This run uses the ASAP7 PDK with modified .lib files. The gates' delay, capacitance and power values were changed, so the results differ from those of the original ASAP7. The other PDK files (.lef, .gds, wire RC) are unchanged.

## src/rtl/xyf_pkg.sv

```systemverilog
// xyf shared types: channel mode encodings and
// the pattern each mode starts from.
package xyf_pkg;

  typedef enum logic [1:0] {
    MODE_OFF   = 2'b00,
    MODE_ON    = 2'b01,
    MODE_RUN   = 2'b10,
    MODE_BLINK = 2'b11
  } mode_e;

  localparam logic [7:0] PAT_OFF   = 8'h00;
  localparam logic [7:0] PAT_ON    = 8'hFF;
  localparam logic [7:0] PAT_RUN   = 8'h01;
  localparam logic [7:0] PAT_BLINK = 8'hFF;

  function automatic logic [7:0] entry_pat(
    input mode_e m
  );
    logic [7:0] p;
    p = PAT_OFF;
    unique case (m)
      MODE_OFF:   p = PAT_OFF;
      MODE_ON:    p = PAT_ON;
      MODE_RUN:   p = PAT_RUN;
      MODE_BLINK: p = PAT_BLINK;
      default:    p = PAT_OFF;
    endcase
    return p;
  endfunction

endpackage

```

## src/rtl/xyf_if.sv

```systemverilog
// xyf per-channel bundle: mode select and step
// tick toward a channel, pattern back out.
interface xyf_if;
  import xyf_pkg::*;

  logic [1:0] sel;
  logic       tick;
  logic [7:0] led;

  modport master (
    output sel,
    output tick,
    input  led
  );

  modport slave (
    input  sel,
    input  tick,
    output led
  );

endinterface

```

## src/rtl/xyf_channel.sv

```systemverilog
// xyf_channel: one LED pattern generator; tracks
// the accepted mode and steps on the shared tick.
module xyf_channel
  import xyf_pkg::*;
(
  input  logic   i_clk,
  input  logic   i_rst_n,
  xyf_if.slave   io
);

  mode_e      r_mode;
  logic [7:0] r_pat;
  mode_e      w_sel;
  mode_e      w_mode_nxt;
  logic [7:0] w_pat_nxt;

  assign w_sel  = mode_e'(io.sel);
  assign io.led = r_pat;

  always_ff @(posedge i_clk or negedge i_rst_n) begin
    if (!i_rst_n) begin
      r_mode <= MODE_OFF;
      r_pat  <= PAT_OFF;
    end else begin
      r_mode <= w_mode_nxt;
      r_pat  <= w_pat_nxt;
    end
  end

  // A mode change takes priority over a tick.
  always_comb begin
    w_mode_nxt = r_mode;
    w_pat_nxt  = r_pat;
    if (w_sel != r_mode) begin
      w_mode_nxt = w_sel;
      w_pat_nxt  = entry_pat(w_sel);
    end else if (io.tick) begin
      unique case (r_mode)
        MODE_RUN:   w_pat_nxt = {r_pat[6:0], r_pat[7]};
        MODE_BLINK: w_pat_nxt = ~r_pat;
        default:    w_pat_nxt = r_pat;
      endcase
    end
  end

endmodule

```

## src/rtl/xyf.sv

```systemverilog
// xyf: three-channel LED pattern generator sharing
// one free-running step prescaler.
module xyf
  import xyf_pkg::*;
#(
  parameter int TICK_DIV = 1_000_000
) (
  input  logic       clk,
  input  logic       rst,
  input  logic [1:0] sel_0,
  input  logic [1:0] sel_1,
  input  logic [1:0] sel_2,
  output logic [7:0] led_0,
  output logic [7:0] led_1,
  output logic [7:0] led_2
);

  localparam logic [23:0] CNT_MAX = 24'(TICK_DIV - 1);

  logic [23:0] r_cnt;
  logic        w_tick;

  assign w_tick = (r_cnt == CNT_MAX);

  always_ff @(posedge clk or negedge rst) begin
    if (!rst) begin
      r_cnt <= '0;
    end else if (w_tick) begin
      r_cnt <= '0;
    end else begin
      r_cnt <= r_cnt + 24'd1;
    end
  end

  xyf_if w_ch0 ();
  xyf_if w_ch1 ();
  xyf_if w_ch2 ();

  assign w_ch0.sel  = sel_0;
  assign w_ch1.sel  = sel_1;
  assign w_ch2.sel  = sel_2;
  assign w_ch0.tick = w_tick;
  assign w_ch1.tick = w_tick;
  assign w_ch2.tick = w_tick;
  assign led_0      = w_ch0.led;
  assign led_1      = w_ch1.led;
  assign led_2      = w_ch2.led;

  xyf_channel u_ch0 (
    .i_clk   (clk),
    .i_rst_n (rst),
    .io      (w_ch0.slave)
  );

  xyf_channel u_ch1 (
    .i_clk   (clk),
    .i_rst_n (rst),
    .io      (w_ch1.slave)
  );

  xyf_channel u_ch2 (
    .i_clk   (clk),
    .i_rst_n (rst),
    .io      (w_ch2.slave)
  );

endmodule

```

## config.mk

```make
export PLATFORM = asap7
export DESIGN_NAME = xyf
export DESIGN_NICKNAME = d
export VERILOG_FILES = /design/src/rtl/xyf_pkg.sv /design/src/rtl/xyf_if.sv /design/src/rtl/xyf_channel.sv /design/src/rtl/xyf.sv
export SDC_FILE = /design/constraint.sdc
export NUM_CORES = 1
export LEC_CHECK = 0
export ABC_AREA = 1
export BC_NLDM_LIB_FILES = /design/modified/asap7sc7p5t_AO_RVT_FF_nldm_211120.lib /design/modified/asap7sc7p5t_INVBUF_RVT_FF_nldm_220122.lib /design/modified/asap7sc7p5t_OA_RVT_FF_nldm_211120.lib /design/modified/asap7sc7p5t_SIMPLE_RVT_FF_nldm_211120.lib /design/modified/asap7sc7p5t_SEQ_RVT_FF_nldm_220123.lib
export BUFFER_PORTS_ARGS = -buffer_cell BUFx4_ASAP7_75t_R
export CAP_MARGIN = 10
export CORE_ASPECT_RATIO = 0.6
export CORE_MARGIN = 0.5
export CORE_UTILIZATION = 50
export CORNER = BC
export CTS_CLUSTER_SIZE = 20
export DETAILED_ROUTE_END_ITERATION = 6
export PLACE_DENSITY = 0.69
export SYNTH_ARGS = -nofsm -noshare
export SYNTH_HDL_FRONTEND = slang
export SYNTH_SLANG_ARGS = --single-unit
```

## constraint.sdc

```tcl
# times in ps, capacitances in fF
create_clock -name clk -period 350 [get_ports clk]
set_clock_uncertainty 15 [all_clocks]
set_input_delay 52.5 -clock clk [delete_from_list [all_inputs] [get_ports clk]]
set_output_delay 52.5 -clock clk [all_outputs]
set_load 10 [all_outputs]
```

## asap7_excerpts/config.mk

```make
# Some lines of asap7/config.mk
# The design's config.mk overrides what is set with ?=.
export DONT_USE_CELLS          = *x1p*_ASAP7* *xp*_ASAP7*
export DONT_USE_CELLS          += SDF* ICG*
export IO_PLACER_H             ?= M4
export IO_PLACER_V             ?= M5
export MIN_ROUTING_LAYER       ?= M2
export MIN_CLK_ROUTING_LAYER   ?= M4
export MAX_ROUTING_LAYER       ?= M7
```

## asap7_excerpts/tech.lef

```lef
# Some lines of asap7/lef/asap7_tech_1x_201209.lef
LAYER M2
  TYPE ROUTING ;
  DIRECTION HORIZONTAL ;
  WIDTH 0.018 ;
  PITCH 0.045 0.036 ;
END M2
LAYER M3
  TYPE ROUTING ;
  DIRECTION VERTICAL ;
  PITCH 0.036 ;
  WIDTH 0.018 ;
END M3
LAYER M4
  TYPE ROUTING ;
  DIRECTION HORIZONTAL ;
  PITCH 0.048 ;
  WIDTH 0.024 ;
END M4
LAYER M5
  TYPE ROUTING ;
  DIRECTION VERTICAL ;
  PITCH 0.048 ;
  WIDTH 0.024 ;
END M5
LAYER M6
  TYPE ROUTING ;
  DIRECTION HORIZONTAL ;
  PITCH 0.064 ;
  WIDTH 0.032 ;
END M6
LAYER M7
  TYPE ROUTING ;
  DIRECTION VERTICAL ;
  PITCH 0.064 ;
  WIDTH 0.032 ;
  TYPE ROUTING ;
  DIRECTION VERTICAL ;
END M7
# Some lines of asap7/lef/asap7sc7p5t_28_R_1x_220121a.lef
SITE asap7sc7p5t
  CLASS CORE ;
  SIZE 0.054 BY 0.270 ;
END asap7sc7p5t
```

## asap7_excerpts/setRC.tcl

```tcl
# Some lines of asap7/setRC.tcl
# kohm/um and fF/um, for estimates until the routed wires are extracted.
set_layer_rc -layer M2 -resistance 4.62311E-02 -capacitance 1.84542E-01
set_layer_rc -layer M3 -resistance 3.63251E-02 -capacitance 1.53955E-01
set_layer_rc -layer M4 -resistance 2.03083E-02 -capacitance 1.89434E-01
set_layer_rc -layer M5 -resistance 1.93005E-02 -capacitance 1.71593E-01
set_layer_rc -layer M6 -resistance 1.18619E-02 -capacitance 1.76146E-01
set_layer_rc -layer M7 -resistance 1.25311E-02 -capacitance 1.47030E-01
set_wire_rc -signal -resistance 3.23151E-02 -capacitance 1.73323E-01
set_wire_rc -clock -resistance 5.13971E-02 -capacitance 1.44549E-01
```

## asap7_excerpts/modified/cells.lib

```liberty
/* modified .lib (not the original values) */
/* Excerpt of the modified library that the flow read. Cells: for some kinds of gate, the type with
   the most total area after synthesis of run 1. Some cells of the worst setup path after layout of
   run 1 are included. Delay tables are given for some arcs of that path, cut to the rows and
   columns near its slews and loads. The other tables are samples, cut to their first index points.
   Units and nominal conditions, the same in each file, are given once. Everything else is left out.
   */
/* /design/modified/asap7sc7p5t_AO_RVT_FF_nldm_211120.lib (modified) */
library (asap7sc7p5t_AO_RVT_FF_nldm_211120) {
  delay_model : table_lookup;
  capacitive_load_unit (1,ff);
  leakage_power_unit : "1pW";
  time_unit : "1ps";
  voltage_unit : "1V";
  nom_voltage : 0.77;
  lu_table_template (delay_template_7x7_x1) {
    variable_1 : input_net_transition;
    variable_2 : total_output_net_capacitance;
  }
  power_lut_template (power_template_7x7_x1) {
    variable_1 : input_transition_time;
    variable_2 : total_output_net_capacitance;
  }
  cell (AO31x2_ASAP7_75t_R) {
    area : 0.23328;
    pin (Y) {
      direction : output;
      function : "(A1 * A2 * A3) + (B)";
      timing () {
        related_pin : "A1";
        timing_sense : positive_unate;
        timing_type : combinational;
        cell_fall (delay_template_7x7_x1) {
          index_1 ("5, 10, 20");
          index_2 ("2.88, 5.76, 11.52, 23.04");
          values ( \
            "16.3899, 20.4128, 27.8098, 42.1989", \
            "17.5666, 21.5885, 28.9841, 43.367", \
            "19.5929, 23.6802, 31.0847, 45.4832" \
          );
        }
      }
    }
    pin (A1) {
      direction : input;
      capacitance : 1.12532;
      rise_capacitance : 1.11042;
      fall_capacitance : 1.12532;
    }
    pin (A2) {
      direction : input;
      capacitance : 1.05348;
      rise_capacitance : 1.05348;
      fall_capacitance : 1.05199;
    }
    pin (A3) {
      direction : input;
      capacitance : 1.04432;
      rise_capacitance : 1.04432;
      fall_capacitance : 1.04289;
    }
    pin (B) {
      direction : input;
      capacitance : 0.906334;
      rise_capacitance : 0.906334;
      fall_capacitance : 0.905714;
    }
  }
  cell (AOI21x1_ASAP7_75t_R) {
    area : 0.11664;
    leakage_power () {
      value : 40.3963;
    }
    pin (Y) {
      direction : output;
      function : "(!A1 * !B) + (!A2 * !B)";
      internal_power () {
        related_pin : "B";
        when : "(!A1 * !A2)";
        rise_power (power_template_7x7_x1) {
          index_1 ("5, 10");
          index_2 ("0.36, 0.72, 1.44");
          values ( \
            "0.337792, 0.342765, 0.347934", \
            "0.332107, 0.334866, 0.339734" \
          );
        }
      }
    }
    pin (A1) {
      direction : input;
      capacitance : 1.12821;
      rise_capacitance : 1.11318;
      fall_capacitance : 1.12821;
    }
    pin (A2) {
      direction : input;
      capacitance : 0.991691;
      rise_capacitance : 0.990844;
      fall_capacitance : 0.991691;
    }
    pin (B) {
      direction : input;
      capacitance : 1.12987;
      rise_capacitance : 1.12987;
      fall_capacitance : 1.12761;
    }
  }
}
/* /design/modified/asap7sc7p5t_INVBUF_RVT_FF_nldm_220122.lib (modified) */
library (asap7sc7p5t_INVBUF_RVT_FF_nldm_211120) {
  lu_table_template (delay_template_7x7_x1) {
    variable_1 : input_net_transition;
    variable_2 : total_output_net_capacitance;
  }
  cell (BUFx12f_ASAP7_75t_R) {
    area : 0.26244;
    leakage_power () {
      value : 224.4;
    }
    pin (Y) {
      direction : output;
      function : "A";
      timing () {
        related_pin : "A";
        timing_sense : positive_unate;
        timing_type : combinational;
        cell_rise (delay_template_7x7_x1) {
          index_1 ("5, 10");
          index_2 ("5.76, 11.52, 23.04");
          values ( \
            "13.1818, 15.2644, 18.8651", \
            "14.8849, 16.9628, 20.5604" \
          );
        }
      }
    }
    pin (A) {
      direction : input;
      capacitance : 2.10742;
      rise_capacitance : 2.10742;
      fall_capacitance : 2.1035;
    }
  }
  cell (INVx1_ASAP7_75t_R) {
    area : 0.04374;
    leakage_power () {
      value : 12.068;
    }
    pin (Y) {
      direction : output;
      function : "!A";
      timing () {
        related_pin : "A";
        timing_sense : negative_unate;
        timing_type : combinational;
        cell_rise (delay_template_7x7_x1) {
          index_1 ("20, 40, 80");
          index_2 ("1.44, 2.88");
          values ( \
            "18.0252, 25.0759", \
            "24.0025, 33.4475", \
            "32.4327, 45.0232" \
          );
        }
      }
    }
    pin (A) {
      direction : input;
      capacitance : 0.55381;
      rise_capacitance : 0.553779;
      fall_capacitance : 0.55381;
    }
  }
}
/* /design/modified/asap7sc7p5t_SIMPLE_RVT_FF_nldm_211120.lib (modified) */
library (asap7sc7p5t_SIMPLE_RVT_FF_nldm_250407) {
  lu_table_template (delay_template_7x7) {
    variable_1 : input_net_transition;
    variable_2 : total_output_net_capacitance;
  }
  power_lut_template (power_template_7x7) {
    variable_1 : input_transition_time;
    variable_2 : total_output_net_capacitance;
  }
  cell (AND2x2_ASAP7_75t_R) {
    area : 0.08748;
    cell_leakage_power : 65.8004;
    leakage_power () {
      value : 65.8004;
    }
    pin (Y) {
      direction : output;
      function : "(A * B)";
    }
    pin (A) {
      direction : input;
      capacitance : 0.492008;
      rise_capacitance : 0.492008;
      fall_capacitance : 0.482185;
    }
    pin (B) {
      direction : input;
      capacitance : 0.502;
      rise_capacitance : 0.501241;
      fall_capacitance : 0.502;
    }
  }
  cell (AND2x4_ASAP7_75t_R) {
    area : 0.1458;
    pin (Y) {
      direction : output;
      function : "(A * B)";
      timing () {
        related_pin : "A";
        timing_sense : positive_unate;
        timing_type : combinational;
        cell_fall (delay_template_7x7) {
          index_1 ("10, 20, 40, 80");
          index_2 ("2.88, 5.76, 11.52");
          values ( \
            "16.9286, 19.2941, 23.3423", \
            "20.4301, 22.7937, 26.846", \
            "25.8482, 28.32, 32.4566", \
            "33.5497, 36.2091, 40.5013" \
          );
        }
      }
    }
    pin (A) {
      direction : input;
      capacitance : 0.981612;
      rise_capacitance : 0.981612;
      fall_capacitance : 0.961942;
    }
    pin (B) {
      direction : input;
      capacitance : 0.945951;
      rise_capacitance : 0.944272;
      fall_capacitance : 0.945951;
    }
  }
  cell (NOR2x1_ASAP7_75t_R) {
    area : 0.08748;
    cell_leakage_power : 20.1841;
    leakage_power () {
      value : 20.1841;
    }
    pin (Y) {
      direction : output;
      function : "(!A * !B)";
      timing () {
        related_pin : "B";
        timing_sense : negative_unate;
        timing_type : combinational;
        cell_fall (delay_template_7x7) {
          index_1 ("40, 80");
          index_2 ("0.72, 1.44");
          values ( \
            "12.2278, 15.9686", \
            "15.5834, 20.505" \
          );
        }
      }
      internal_power () {
        related_pin : "B";
        rise_power (power_template_7x7) {
          index_1 ("5, 10");
          index_2 ("0.72, 1.44, 2.88");
          values ( \
            "0.541983, 0.554508, 0.564582", \
            "0.528057, 0.538444, 0.552133" \
          );
        }
      }
    }
    pin (A) {
      direction : input;
      capacitance : 1.05676;
      rise_capacitance : 1.02117;
      fall_capacitance : 1.05676;
    }
    pin (B) {
      direction : input;
      capacitance : 1.07106;
      rise_capacitance : 1.07106;
      fall_capacitance : 1.06916;
    }
  }
  cell (TIEHIx1_ASAP7_75t_R) {
    area : 0.04374;
    cell_leakage_power : 0.588095;
    leakage_power () {
      value : 0.588095;
    }
    pin (H) {
      direction : output;
      function : "1";
    }
  }
  cell (XOR2x2_ASAP7_75t_R) {
    area : 0.16038;
    cell_leakage_power : 75.7056;
    leakage_power () {
      value : 75.7056;
    }
    pin (Y) {
      direction : output;
      function : "(A * !B) + (!A * B)";
      timing () {
        related_pin : "A";
        timing_sense : non_unate;
        timing_type : combinational;
        cell_rise (delay_template_7x7) {
          index_1 ("5, 10, 20");
          index_2 ("1.44, 2.88");
          values ( \
            "27.2262, 30.2733", \
            "28.9557, 32.0076", \
            "31.9635, 35.018" \
          );
        }
      }
    }
    pin (A) {
      direction : input;
      capacitance : 0.985868;
      rise_capacitance : 0.909532;
      fall_capacitance : 0.985868;
    }
    pin (B) {
      direction : input;
      capacitance : 1.07092;
      rise_capacitance : 1.07092;
      fall_capacitance : 1.06445;
    }
  }
}
/* /design/modified/asap7sc7p5t_SEQ_RVT_FF_nldm_220123.lib (modified) */
library (asap7sc7p5t_SEQ_RVT_FF_nldm_220123) {
  lu_table_template (delay_template_7x7) {
    variable_1 : input_net_transition;
    variable_2 : total_output_net_capacitance;
  }
  power_lut_template (passive_power_template_7x1) {
    variable_1 : input_transition_time;
  }
  cell (DFFASRHQNx1_ASAP7_75t_R) {
    area : 0.37908;
    leakage_power () {
      value : 81.9885;
    }
    pin (QN) {
      direction : output;
      function : "IQN";
      timing () {
        related_pin : "CLK";
        timing_sense : non_unate;
        timing_type : rising_edge;
        cell_fall (delay_template_7x7) {
          index_1 ("20, 40, 80");
          index_2 ("1.44, 2.88, 5.76, 11.52");
          values ( \
            "81.0408, 92.4894, 109.921, 138.035", \
            "88.5465, 99.9784, 117.424, 145.555", \
            "98.5163, 109.955, 127.393, 155.554" \
          );
        }
      }
    }
    pin (CLK) {
      direction : input;
      capacitance : 0.402522;
      rise_capacitance : 0.402522;
      fall_capacitance : 0.402366;
      internal_power () {
        when : "(!D * !RESETN * !SETN * !QN)";
        rise_power (passive_power_template_7x1) {
          index_1 ("5, 10, 20");
          values ( \
            "0.42147, 0.415372, 0.409465" \
          );
        }
      }
    }
    pin (D) {
      direction : input;
      capacitance : 0.498743;
      rise_capacitance : 0.498743;
      fall_capacitance : 0.496409;
    }
    pin (RESETN) {
      direction : input;
      capacitance : 0.642327;
      rise_capacitance : 0.642327;
      fall_capacitance : 0.640242;
    }
    pin (SETN) {
      direction : input;
      capacitance : 0.931568;
      rise_capacitance : 0.929688;
      fall_capacitance : 0.931568;
    }
    ff (IQN,IQNN) {
      clear : "!SETN";
      clocked_on : "CLK";
      next_state : "!D";
      preset : "!RESETN";
    }
  }
}
```

The following results are with the modified .lib, not the original.
; Cells and area after synthesis of run 1, for the excerpt's cell types
[synth_cell_usage]
columns = lib_cell, n, area_um2
row1 = DFFASRHQNx1, 54, 20.470
row2 = AOI21x1, 74, 8.631
row3 = NOR2x1, 52, 4.549
row4 = AND2x2, 26, 2.274
row5 = XOR2x2, 13, 2.085
row6 = INVx1, 47, 2.056
row7 = BUFx12f, 6, 1.575
row8 = AO31x2, 3, 0.700
row9 = AND2x4, 4, 0.583
row10 = TIEHIx1, 1, 0.044
row11 = other types (14), 87, 8.835
row12 = all cells, 367, 51.803

; Worst setup path after layout of run 1, arc by arc
; Extracted parasitics: loads include the wires, and delays are computed at the effective capacitance, not at the whole load.
[layout_launch]
kind = flip-flop to flip-flop
launch_clock_arrival_ps = 46.6
[layout_path_arcs]
columns = lib_cell, pins, edges, wire_delay_in_ps, input_slew_ps, fanout, load_fF, arc_delay_ps, t_out_ps
row1 = DFFASRHQNx1, CLK to QN, rise to fall, 0.0, 21.3, 4, 3.69, 97.7, 144.3
row2 = INVx1, A to Y, fall to rise, 0.3, 57.4, 2, 2.37, 34.6, 179.1
row3 = NOR2x1, B to Y, rise to fall, 0.1, 43.1, 1, 0.81, 12.9, 192.1
row4 = AND2x2, A to Y, fall to fall, 0.1, 21.0, 1, 1.03, 20.6, 212.8
row5 = AND2x4, B to Y, fall to fall, 0.1, 6.8, 4, 4.68, 16.1, 229.0
row6 = AO31x2, A1 to Y, fall to fall, 0.6, 10.6, 9, 10.94, 27.4, 257.0
row7 = AND2x4, A to Y, fall to fall, 0.8, 34.5, 8, 10.35, 29.6, 287.3
row8 = AOI21x1, A1 to Y, fall to rise, 1.3, 20.0, 1, 0.70, 10.1, 298.7
[layout_path_end]
arrival_time_ps = 298.8
t_required_ps = 361.7
slack_ps = 62.9

The following results are with the modified .lib, not the original.
==> qor.yml, run 1 <==
cts_tree: "built"
min_period_over_period: 0.8202
die-area_um2: 125.6
syn_avg_cell_area_um2: 0.1412
final_cell_area_um2: 58.84
cts_made_buffers: 5
cts_buffer_depth: 2
start_util: 0.5063
worst_slew_pin_slew_ps: 141.7
track_usage: 0.09008
cp.required_ps: 362
synthCells: 367
setup_tns_ps: 0
area_delta_synth_final_pct: 13.59
fin_crit_ps: 287.1
max_freq_mhz: 3483
startpoint_type: "register"
ios: 32
ys_warn_count: 1
final_cell_count_no_fill: 517
drv_slew: 0
drtPass1Iterations: 3
multi_input_area_um2: 26.42
drtIter0Drc: 79
antenna_cells: 0
synth-seq-cells: 54
crit_type: "register to register"
insertion_delay_ps: 48
syn-cell-area_um2: 51.80
dp.cells: 493
reg2reg_from: "r_cnt[15]"
cts_sinks: 54
h-tree-depth: 2
vias_per_cell: 6.398
yosysTopAreaCell: "DFFASRHQNx1"
worstPathMaxFanout: 9
dp_hpwl_um: 615.5
clockRootBuffer: "BUFx4"
synthTopCellsByArea: "DFFASRHQNx1 (40%), AOI21x1 (17%), NOR2x1 (8.8%)"
seqCellArea_um2: 20.47
die_h_um: 8.884
r2r_setup_slack_ps: 63
p_leak_nw: 14.06
chipWidth_um: 14.14
synth_top_cell_area_share: 0.3952
total_power_uw: 781.2
min_path_type: "input port to async pin"
nFillCells: 552
seq_area_frac_synth: 0.3952
finalHoldViolations: 0
clk_pin_slew_ps: 22
io_buffers: 31
placed_cell_area_um2: 56.67
drive_above_1_share: 0.2527
drc: 0
dp_slack_ps: 67.09
first_global_vias: 3088
cts_setup_buffers: 0
peakVddDrop_uv: 2888
fin_nets: 466
reg2reg_depth: 7
rows: 29
ys_types: 24
grt_max_degree: 48
antenna_left: 0
setup_slack_ps: 62.92
rsz0062_at_grt: "false"
endpoint_kind: "register"
grt_pass1_wl_um: 1446
grt_overflow: 0
crit_arrival_ps: 299
core_area_um2: 102.3
final_util: 0.5751
outcome: "finished clean"
timing.rr.end: "u_ch2.io.led[1]"
p_per_area_nw_per_um2: 13280
dr_total_vias: 3308
maxCapViolations: 0
drt-wirelength-per-cell_um: 1.613
setup_viol: 0
gp_congestion: 0.5454
slew_headroom: 0.5573
hold_ws_ps: 6.555
finalWirelength_um: 834
==> where the power goes <==
group | switching (mW) | internal (mW)
sequential | 0.0221 | 0.262
combinational | 0.191 | 0.135
clock | 0.0634 | 0.108
total | 0.277 | 0.505
==> metal layers <==
layer / up-vias / track usage / wire length [µm]
M1: 1292 / - / -
M2: 1839 / 0.2439 / 375
M3: 153 / 0.1616 / 374
M4: 24 / 0.02379 / 70
M5: 0 / 0.01378 / 14
M6: 0 / 0 / 0
M7: - / 0 / 0
==> worst max-delay path: stages, from the launching register on <==
cell and delay [ps]:
DFFASRHQNx1 98, INVx1 35, NOR2x1 13, AND2x2 21
AND2x4 16, AO31x2 27, AND2x4 30, AOI21x1 10
==> synth_stat cells <==
cell and n:
AND4x2 1, INVx4 2, DFFASRHQNx1 54, XNOR2x2 4
AND4x1 5, XOR2x2 13, AND3x1 20, INVx5 2
XNOR2x1 6, INVx3 1, TIEHIx1 1, NOR3x1 2
AOI211x1 1, INVx2 1, BUFx2 10, AND2x4 4
AO21x1 28, NOR2x2 4, BUFx12f 6, AO31x2 3
AOI21x1 74, INVx1 47, AND2x2 26, NOR2x1 52
==> flip-flops by register name, indices dropped and copies added (netlist names) <==
name / cells
r_cnt: 24
u_ch0.io.led: 8
u_ch1.io.led: 8
u_ch2.io.led: 8
u_ch0.r_mode: 2
u_ch1.r_mode: 2
u_ch2.r_mode: 2
==> worst max-delay path by stage <==
| stage | start | end | slack, ps | cells past startpoint |
|---|---|---|---|---|
| 2_1_floorplan | r_cnt[15] | u_ch2.io.led[7] | 76 | 8 |
| 3_3_place_gp | u_ch2.r_mode[1] | u_ch2.io.led[1] | 68 | 6 |
| 3_5_place_dp | u_ch2.r_mode[1] | u_ch2.io.led[2] | 67 | 6 |
| 4_1_cts | r_cnt[15] | u_ch2.io.led[2] | 64 | 7 |
| 5_1_grt | r_cnt[15] | u_ch0.io.led[4] | 55 | 7 |
| 6_report | r_cnt[15] | u_ch2.io.led[1] | 63 | 7 |
==> cell usage in the layout, fill, tap and decap left out, types with 2 or more instances in the layout <==
cell	count
XNOR2x2	4
AND4x1	5
DFFASRHQNx1	54
AOI21x1	74
INVx1	47
NOR3x1	2
XOR2x2	13
NOR2x1	52
AO31x2	3
BUFx2	16
AND3x1	20
NOR2x2	4
AND2x2	26
XNOR2x1	6
TIEHIx1	54
AO21x1	28
INVx5	2
AND2x4	4
INVx4	3
BUFx4	36
==> cell families after synthesis <==
family | count (synthesis) | synth area share
XOR/XNOR | 23 | 0.07290
AO/OA/AOI/OAI | 106 | 0.2308
flip-flops | 54 | 0.3952
buffers and inverters | 69 | 0.09401
AND/OR/NAND/NOR | 114 | 0.2063
other | 1 | 0.0008444
==> repair_timing <==
item | 4_1_cts | 5_1_grt
endpoints found under the hold margin | 60 | 0
endpoints found under the setup margin | 0 | 0
resized for setup | 0 | 0
hold buffers | 16 | 0
==> layout make-up <==
type | instances | area share
Clock buffer | 7 | 0.01561
Clock inverter | 1 | 0.001487
Inverter | 53 | 0.04361
Multi-Input combinational cell | 243 | 0.4490
Sequential cell | 54 | 0.3479
Tap cell | 58 | 0.02874
Tie cell | 54 | 0.04014
Timing Repair Buffer | 47 | 0.07359
(Power assumes the default switching activity.)
==> inputs of run 2 (changes only) <==
--- a/config.mk
+++ b/config.mk
@@ -5,7 +5,7 @@
 export SDC_FILE = /design/constraint.sdc
 export NUM_CORES = 1
 export LEC_CHECK = 0
-export ABC_AREA = 1
+export ABC_AREA = 0
 export BC_NLDM_LIB_FILES = /design/modified/asap7sc7p5t_AO_RVT_FF_nldm_211120.lib /design/modified/asap7sc7p5t_INVBUF_RVT_FF_nldm_220122.lib /design/modified/asap7sc7p5t_OA_RVT_FF_nldm_211120.lib /design/modified/asap7sc7p5t_SIMPLE_RVT_FF_nldm_211120.lib /design/modified/asap7sc7p5t_SEQ_RVT_FF_nldm_220123.lib
 export BUFFER_PORTS_ARGS = -buffer_cell BUFx4_ASAP7_75t_R
 export CAP_MARGIN = 10
@@ -15,7 +15,7 @@
 export CORNER = BC
 export CTS_CLUSTER_SIZE = 20
 export DETAILED_ROUTE_END_ITERATION = 6
-export PLACE_DENSITY = 0.69
+export PLACE_DENSITY = 0.7
 export SYNTH_ARGS = -nofsm -noshare
 export SYNTH_HDL_FRONTEND = slang
 export SYNTH_SLANG_ARGS = --single-unit
==> constraint.sdc (replaced) <==
# times in ps, capacitances in fF
create_clock -name clk -period 265 [get_ports clk]
set_clock_uncertainty 15 [all_clocks]
set_input_delay 39.75 -clock clk [delete_from_list [all_inputs] [get_ports clk]]
set_output_delay 39.75 -clock clk [all_outputs]
set_load 10 [all_outputs]
The following results are with the modified .lib, not the original.
==> run 2 against run 1 <==
Against the previous run: the flow now finishes with violations (negative setup slack); critical endpoint is now r_cnt[14]; die area fell by 10%; sequential cell count did not move; utilization rose by 13 points; setup slack got worse by 160 ps; non-clock buffer count rose by 97; cell count rose by 9.7%; clock power rose by 35%.
==> qor.yml, run 2 <==
outcome: "finished, violations left"  # was finished clean
violations: "negative setup slack"
comb_power_share: 0.427  # was 0.417
cts_tree: "built"  # unchanged
ys.flop_type: "DFFASRHQNx1"  # unchanged
maxCapViolations: 0  # unchanged
timing.rr.end: "r_cnt[14]"  # was u_ch2.io.led[1]
syn_avg_cell_area_um2: 0.1402  # was 0.1412 µm²
crit_type: "register to register"  # unchanged
drtPass1Iterations: 3  # unchanged
chipWidth_um: 13.36  # was 14.14 µm
largest_reg_flops: 24  # unchanged
setup_slack_ps: -101.9  # was 62.92 ps
reg2reg_from: "r_cnt[3]"  # was r_cnt[15]
synthArstFlopShare: 1.000  # unchanged
h-tree-depth: 2  # unchanged
final_cell_area_um2: 63.54  # was 58.84 µm²
power.switching_uw: 317.9  # was 276.7 µW
drt-wirelength-per-cell_um: 1.593  # was 1.613 µm
worst_slew_pin_slew_ps: 169.0  # was 141.7 ps
hold_depth: 3
worstPathMaxFanout: 3  # was 9
p_leak_nw: 17.90  # was 14.06 nW
max_freq_mhz: 2725  # was 3483 MHz
synth-seq-cells: 54  # unchanged
ios: 32  # unchanged
fin_crit_ps: 366.9  # was 287.1 ps
synthTopCellsByArea: "DFFASRHQNx1 (45%), AO21x1 (9.0%), OAI21x1 (7.4%)"  # was DFFASRHQNx1 (40%), AOI21x1 (17%), NOR2x1 (8.8%)
gp_congestion: 0.5703  # was 0.5454
die-area_um2: 112.5  # was 125.6 µm²
core_area_um2: 89.75  # was 102.3 µm²
yosysTopAreaCell: "DFFASRHQNx1"  # unchanged
reg2reg_depth: 6  # was 7
rows: 27  # was 29
grt_max_degree: 55  # was 48
top_register: "r_cnt"  # unchanged
r2r_setup_slack_ps: -102  # was 63 ps
setup_viol: 42  # was 0
crit_arrival_ps: 379  # was 299 ps
final_cell_count_no_fill: 567  # was 517
dp.cells: 526  # was 493
drc: 0  # unchanged
finalHoldViolations: 0  # unchanged
synth_most_common_cell: "DFFASRHQNx1"  # was AOI21x1
min_period_over_period: 1.385  # was 0.8202
clockRootBuffer: "BUFx4"  # unchanged
io_buffers: 31  # unchanged
cp.required_ps: 278  # was 362 ps
peakVddDrop_uv: 5121  # was 2888 µV
area_delta_synth_final_pct: 38.61  # was 13.59%
finalWirelength_um: 903  # was 834 µm
antenna_left: 0  # unchanged
min_path_type: "input port to register"  # was input port to async pin
start_util: 0.5107  # was 0.5063
mostFrequentLayoutCells: "BUFx3 (86), DFFASRHQNx1 (54), TIEHIx1 (54), AO21x1 (47)"  # was AOI21x1 (74), DFFASRHQNx1 (54), TIEHIx1 (54), NOR2x1 (52), INVx1 (47)
share_seq_of_total_power: 0.349  # was 0.363
crit_start: "r_cnt[3]"  # was r_cnt[15]
dp_hpwl_um: 652.5  # was 615.5 µm
internal_power_uw: 709.6  # was 504.6 µW
die_h_um: 8.417  # was 8.884 µm
cts_buffer_depth: 2  # unchanged
seq_area_frac_synth: 0.4466  # was 0.3952
syn-cell-area_um2: 45.84  # was 51.80 µm²
endpoint_kind: "register"  # unchanged
startpoint_type: "register"  # unchanged
grt_pass1_wl_um: 1501  # was 1446 µm
drive_above_1_share: 0.4405  # was 0.2527
synth_top_cell_area_share: 0.4466  # was 0.3952
yosys-top-cells-count: "DFFASRHQNx1 (54), AO21x1 (47), INVx1 (36)"  # was AOI21x1 (74), DFFASRHQNx1 (54), NOR2x1 (52)
grt_overflow: 0  # unchanged
first_global_vias: 3302  # was 3088
layout_commonest_cell: "BUFx3"  # was AOI21x1
cts_made_buffers: 5  # unchanged
slew_headroom: 0.4719  # was 0.5573
fin_nets: 520  # was 466
holdPathEnd: "u_ch0.r_mode[0]"
seqCellArea_um2: 20.47  # unchanged
insertion_delay_ps: 48  # about the same
ys_types: 24  # unchanged
track_usage: 0.1053  # was 0.09008
placed_cell_area_um2: 59.38  # was 56.67 µm²
rsz0062_at_grt: "true"  # was false
multi_input_area_um2: 23.21  # was 26.42 µm²
final_util: 0.7079  # was 0.5751
swShare: 0.3094  # was 0.3541
ys_warn_count: 1  # unchanged
antenna_cells: 0  # unchanged
nFillCells: 473  # was 552
hp-start: "sel_0[0]"
clk_pin_slew_ps: 22  # about the same
dr_total_vias: 3655  # was 3308
total_power_mw: 1.028  # was 781.2 µW
cts_sinks: 54  # unchanged
p_clk_frac: 0.225  # was 0.219
drv_slew: 0  # unchanged
p_per_area_nw_per_um2: 16170  # was 13280 nW/µm²
drtIter0Drc: 82  # was 79
synthCells: 327  # was 367
vias_per_cell: 6.446  # was 6.398
==> run 2: changes by cell type after synthesis, sizes merged, moves of 15 or more <==
cell   previous run  this run
AOI21            74         0
NOR2             56        13
OAI21             0        29
OR3               0        27
AO21             28        47
AND2             30        12
INV              53        36
NAND2             0        17
AND3             20         5
==> run 2: worst max-delay path, stage by stage (launching register included) <==
cell and delay, ps:
DFFASRHQNx1 81, OR5x2 66, OR4x1 52, BUFx3 21, OR3x4 53, OAI21x1 18
OA211x2 38
==> run 2: final cells by class <==
type / instances / area share
clock buffers: 8 / 0.01560
inverters: 36 / 0.02478
multi-input cells: 217 / 0.3653
flip-flops and latches: 54 / 0.3222
well taps: 54 / 0.02478
tie cells: 54 / 0.03717
repair buffers: 144 / 0.2102
==> run 2: timing repair <==
action	CTS	global route
pin swaps	16	11
setup endpoints to repair	42	45
hold buffers	17	0
hold endpoints to repair	60	0
resized for setup	2	6
setup buffers	5	10
gates cloned	1	0
==> run 2: cell families (layout without fill, tap and decap cells) <==
group | count (synthesis) | in the layout | synth area share
other | 1 | 54 | 0.0009542
buffers and inverters | 56 | 188 | 0.06775
XOR/XNOR | 19 | 19 | 0.06648
AO/OA/AOI/OAI | 98 | 98 | 0.2156
flip-flops | 54 | 54 | 0.4466
AND/OR/NAND/NOR | 99 | 100 | 0.2026
==> run 2: how the worst max path moves through the flow <==
stage	to	slack (ps)	depth (start not counted)
2_1_floorplan	r_cnt[23]	-153	6
3_3_place_gp	r_cnt[14]	-103	6
3_5_place_dp	r_cnt[14]	-108	6
4_1_cts	r_cnt[14]	-99	6
5_1_grt	r_cnt[18]	-107	6
6_report	r_cnt[14]	-102	6
==> run 2: power groups by stage <==
stage,sequential (mW),clock (mW),combinational [mW]
after floorplan,0.367,0,0.279
after global placement,0.367,0,0.419
after detailed placement,0.368,0,0.422
after CTS,0.359,0.234,0.430
after global routing,0.360,0.241,0.451
final,0.358,0.231,0.438
==> run 2: metal layers <==
layer / share of wire / track usage / vias up / routed length [µm]
M1: - / - / 1426 / -
M3: 0.45 / 0.1921 / 226 / 408
M6: 0 / 0 / 0 / 0
M2: 0.41 / 0.2760 / 1970 / 374
M7: 0 / 0 / - / 0
M5: 0.021 / 0.02257 / 0 / 19
M4: 0.11 / 0.02586 / 33 / 101
==> run 2: per-stage QoR <==
| step | setup TNS (ps) | worst slack (ps) | hold WS (ps) |
|---|---|---|---|
| finish | -2554 | -101.9 | 1.663 |
| global route | -2840 | -107.2 | 0.2344 |
| CTS | -2365 | -99.25 | 1.009 |
| detailed placement | -2557 | -107.6 | 26.28 |
| global placement | -2423 | -102.8 | 26.46 |
| floorplan | -3276 | -152.9 | -5.845 |
==> inputs of run 3 (changes only) <==
==> constraint.sdc (replaced) <==
# times in ps, capacitances in fF
create_clock -name clk -period 340 [get_ports clk]
set_clock_uncertainty 15 [all_clocks]
set_input_delay 51 -clock clk [delete_from_list [all_inputs] [get_ports clk]]
set_output_delay 51 -clock clk [all_outputs]
set_load 10 [all_outputs]
The following results are with the modified .lib, not the original.
==> run 3 against run 2 <==
Against the previous run: the flow still finishes with violations (negative setup slack); die area unchanged; critical path type unchanged; sequential share of layout area is 2.9 points higher; largest cell class unchanged; critical path depth shrank 1; setup slack improved by 74 ps; sequential power down 20%; register-to-register slack gained 74 ps; global-route usage fell by 0.36 points.
==> qor.yml, run 3 (synthesized netlist as in run 2, its figures left out) <==
rows: 27  # unchanged
grt_pass1_wl_um: 1450  # was 1501 µm
hp-start: "sel_1[0]"  # was sel_0[0]
largest_reg_flops: 24  # unchanged
min_period_over_period: 1.083  # was 1.385
vias_per_cell: 6.617  # was 6.446
slew_headroom: 0.4691  # was 0.4719
core_area_um2: 89.75  # unchanged
crit_type: "register to register"  # unchanged
first_global_vias: 3152  # was 3302
maxCapViolations: 0  # unchanged
grt_overflow: 0  # unchanged
ios: 32  # unchanged
cp.required_ps: 350  # was 278 ps
drtPass1Iterations: 2  # was 3
fin_nets: 471  # was 520
power.switching_uw: 238.1  # was 317.9 µW
final_cell_area_um2: 58.26  # was 63.54 µm²
io_buffers: 31  # unchanged
setup_viol: 10  # was 42
fin_crit_ps: 368.4  # was 366.9 ps
track_usage: 0.1017  # was 0.1053
clockRootBuffer: "BUFx4"  # unchanged
seqCellArea_um2: 20.47  # unchanged
swShare: 0.3350  # was 0.3094
cts_sinks: 54  # unchanged
max_freq_mhz: 2715  # was 2725 MHz
reg2reg_depth: 5  # was 6
cts_buffer_depth: 2  # unchanged
die_h_um: 8.417  # unchanged
mostFrequentLayoutCells: "DFFASRHQNx1 (54), TIEHIx1 (54), BUFx3 (49), AO21x1 (47)"  # was BUFx3 (86), DFFASRHQNx1 (54), TIEHIx1 (54), AO21x1 (47)
die-area_um2: 112.5  # unchanged
finalHoldViolations: 0  # unchanged
drt-wirelength-per-cell_um: 1.667  # was 1.593 µm
drtIter0Drc: 78  # was 82
drive_above_1_share: 0.3780  # was 0.4405
start_util: 0.5107  # unchanged
crit_arrival_ps: 378  # was 379 ps
cts_made_buffers: 5  # unchanged
drv_slew: 0  # unchanged
dp_hpwl_um: 636.5  # was 652.5 µm
antenna_left: 0  # unchanged
insertion_delay_ps: 49  # was 48 ps
setup_slack_ps: -28.35  # was -101.9 ps
reg2reg_from: "r_cnt[1]"  # was r_cnt[3]
antenna_cells: 0  # unchanged
chipWidth_um: 13.36  # unchanged
worstPathMaxFanout: 4  # was 3
gp_congestion: 0.5566  # was 0.5703
dr_total_vias: 3421  # was 3655
drc: 0  # unchanged
rsz0062_at_grt: "true"  # unchanged
share_seq_of_total_power: 0.402  # was 0.349
top_register: "r_cnt"  # unchanged
outcome: "finished, violations left"  # unchanged
peakVddDrop_uv: 2917  # was 5121 µV
worst_slew_pin_slew_ps: 169.9  # was 169.0 ps
hold_depth: 3  # unchanged
finalWirelength_um: 862  # was 903 µm
crit_start: "r_cnt[1]"  # was r_cnt[3]
placed_cell_area_um2: 56.03  # was 59.38 µm²
grt_max_degree: 55  # unchanged
min_path_type: "input port to register"  # unchanged
p_clk_frac: 0.182  # was 0.225
internal_power_uw: 472.7  # was 709.6 µW
startpoint_type: "register"  # unchanged
clk_pin_slew_ps: 24  # was 22 ps
violations: "negative setup slack"  # unchanged
h-tree-depth: 2  # unchanged
p_leak_nw: 15.38  # was 17.90 nW
area_delta_synth_final_pct: 27.10  # was 38.61%
nFillCells: 505  # was 473
hold_ws_ps: 10.80  # was 1.663 ps
multi_input_area_um2: 22.86  # was 23.21 µm²
comb_power_share: 0.416  # was 0.427
p_per_area_nw_per_um2: 12200  # was 16170 nW/µm²
cts_tree: "built"  # unchanged
endpoint_kind: "register"  # unchanged
## run 3: cell types whose count changed in the layout (fill, tap and decap cells not counted), sizes merged
cell  previous run  this run
BUF            152       103
AND5             6         5
## run 3: routing by layer
metal | track usage | vias up | routed length [µm]
M1 | - | 1323 | -
M2 | 0.2701 | 1899 | 387
M3 | 0.1854 | 170 | 394
M4 | 0.02515 | 29 | 66
M5 | 0.01742 | 0 | 13
M6 | 0 | 0 | 0
M7 | 0 | - | 0
## run 3: layout make-up
type,count,area share
Clock buffer,7,0.01126
Inverter,36,0.02703
Multi-Input combinational cell,216,0.3924
Sequential cell,54,0.3514
Tap cell,54,0.02703
Tie cell,54,0.04054
Timing Repair Buffer,96,0.1504
## run 3: critical path, cell delays in order (launching register included)
cell,delay [ps]
DFFASRHQNx1,82
OR5x2,68
OR4x1,48
OR4x2,59
OR3x1,42
XOR2x2,31
## run 3: path summary, 6_finish.rpt
path / to / slack (ps)
max in group asynchronous: u_ch2.io.led[4] / 244
setup reg to reg: r_cnt[22] / -28
hold / removal: u_ch1.r_mode[0] / 11
setup / recovery: r_cnt[22] / -28
hold reg to reg: r_cnt[0] / 61
min in group asynchronous: r_cnt[2] / 23
## run 3: timing repair
action / in CTS / in global routing
setup endpoints to repair: 10 / 14
endpoints found under the hold margin: 60 / 0
pin swaps: 9 / 8
resized for setup: 0 / 3
hold buffers: 14 / 0
setup buffers: 3 / 2
## run 3: metrics by stage
step | power (mW) | worst slack (ps) | TNS (ps) | instances | utilization
detailed placement | 0.5828 | -31.11 | -174.9 | 491 | 0.6243
floorplan | 0.5036 | -78.06 | -510.1 | 380 | -
global route | 0.7309 | -33.20 | -258.9 | 517 | 0.6491
global placement | 0.5814 | -27.44 | -144.6 | 491 | 0.6243
finish | 0.7107 | -28.35 | -203.0 | 517 | 0.6491
CTS | 0.7135 | -24.35 | -156.4 | 515 | 0.6459
## run 3: power groups by stage
stage / logic, mW / registers (mW) / clock network (mW)
finish: 0.296 / 0.286 / 0.129
global route: 0.305 / 0.288 / 0.138
CTS: 0.296 / 0.286 / 0.132
detailed placement: 0.290 / 0.293 / 0
global placement: 0.289 / 0.292 / 0
floorplan: 0.217 / 0.286 / 0
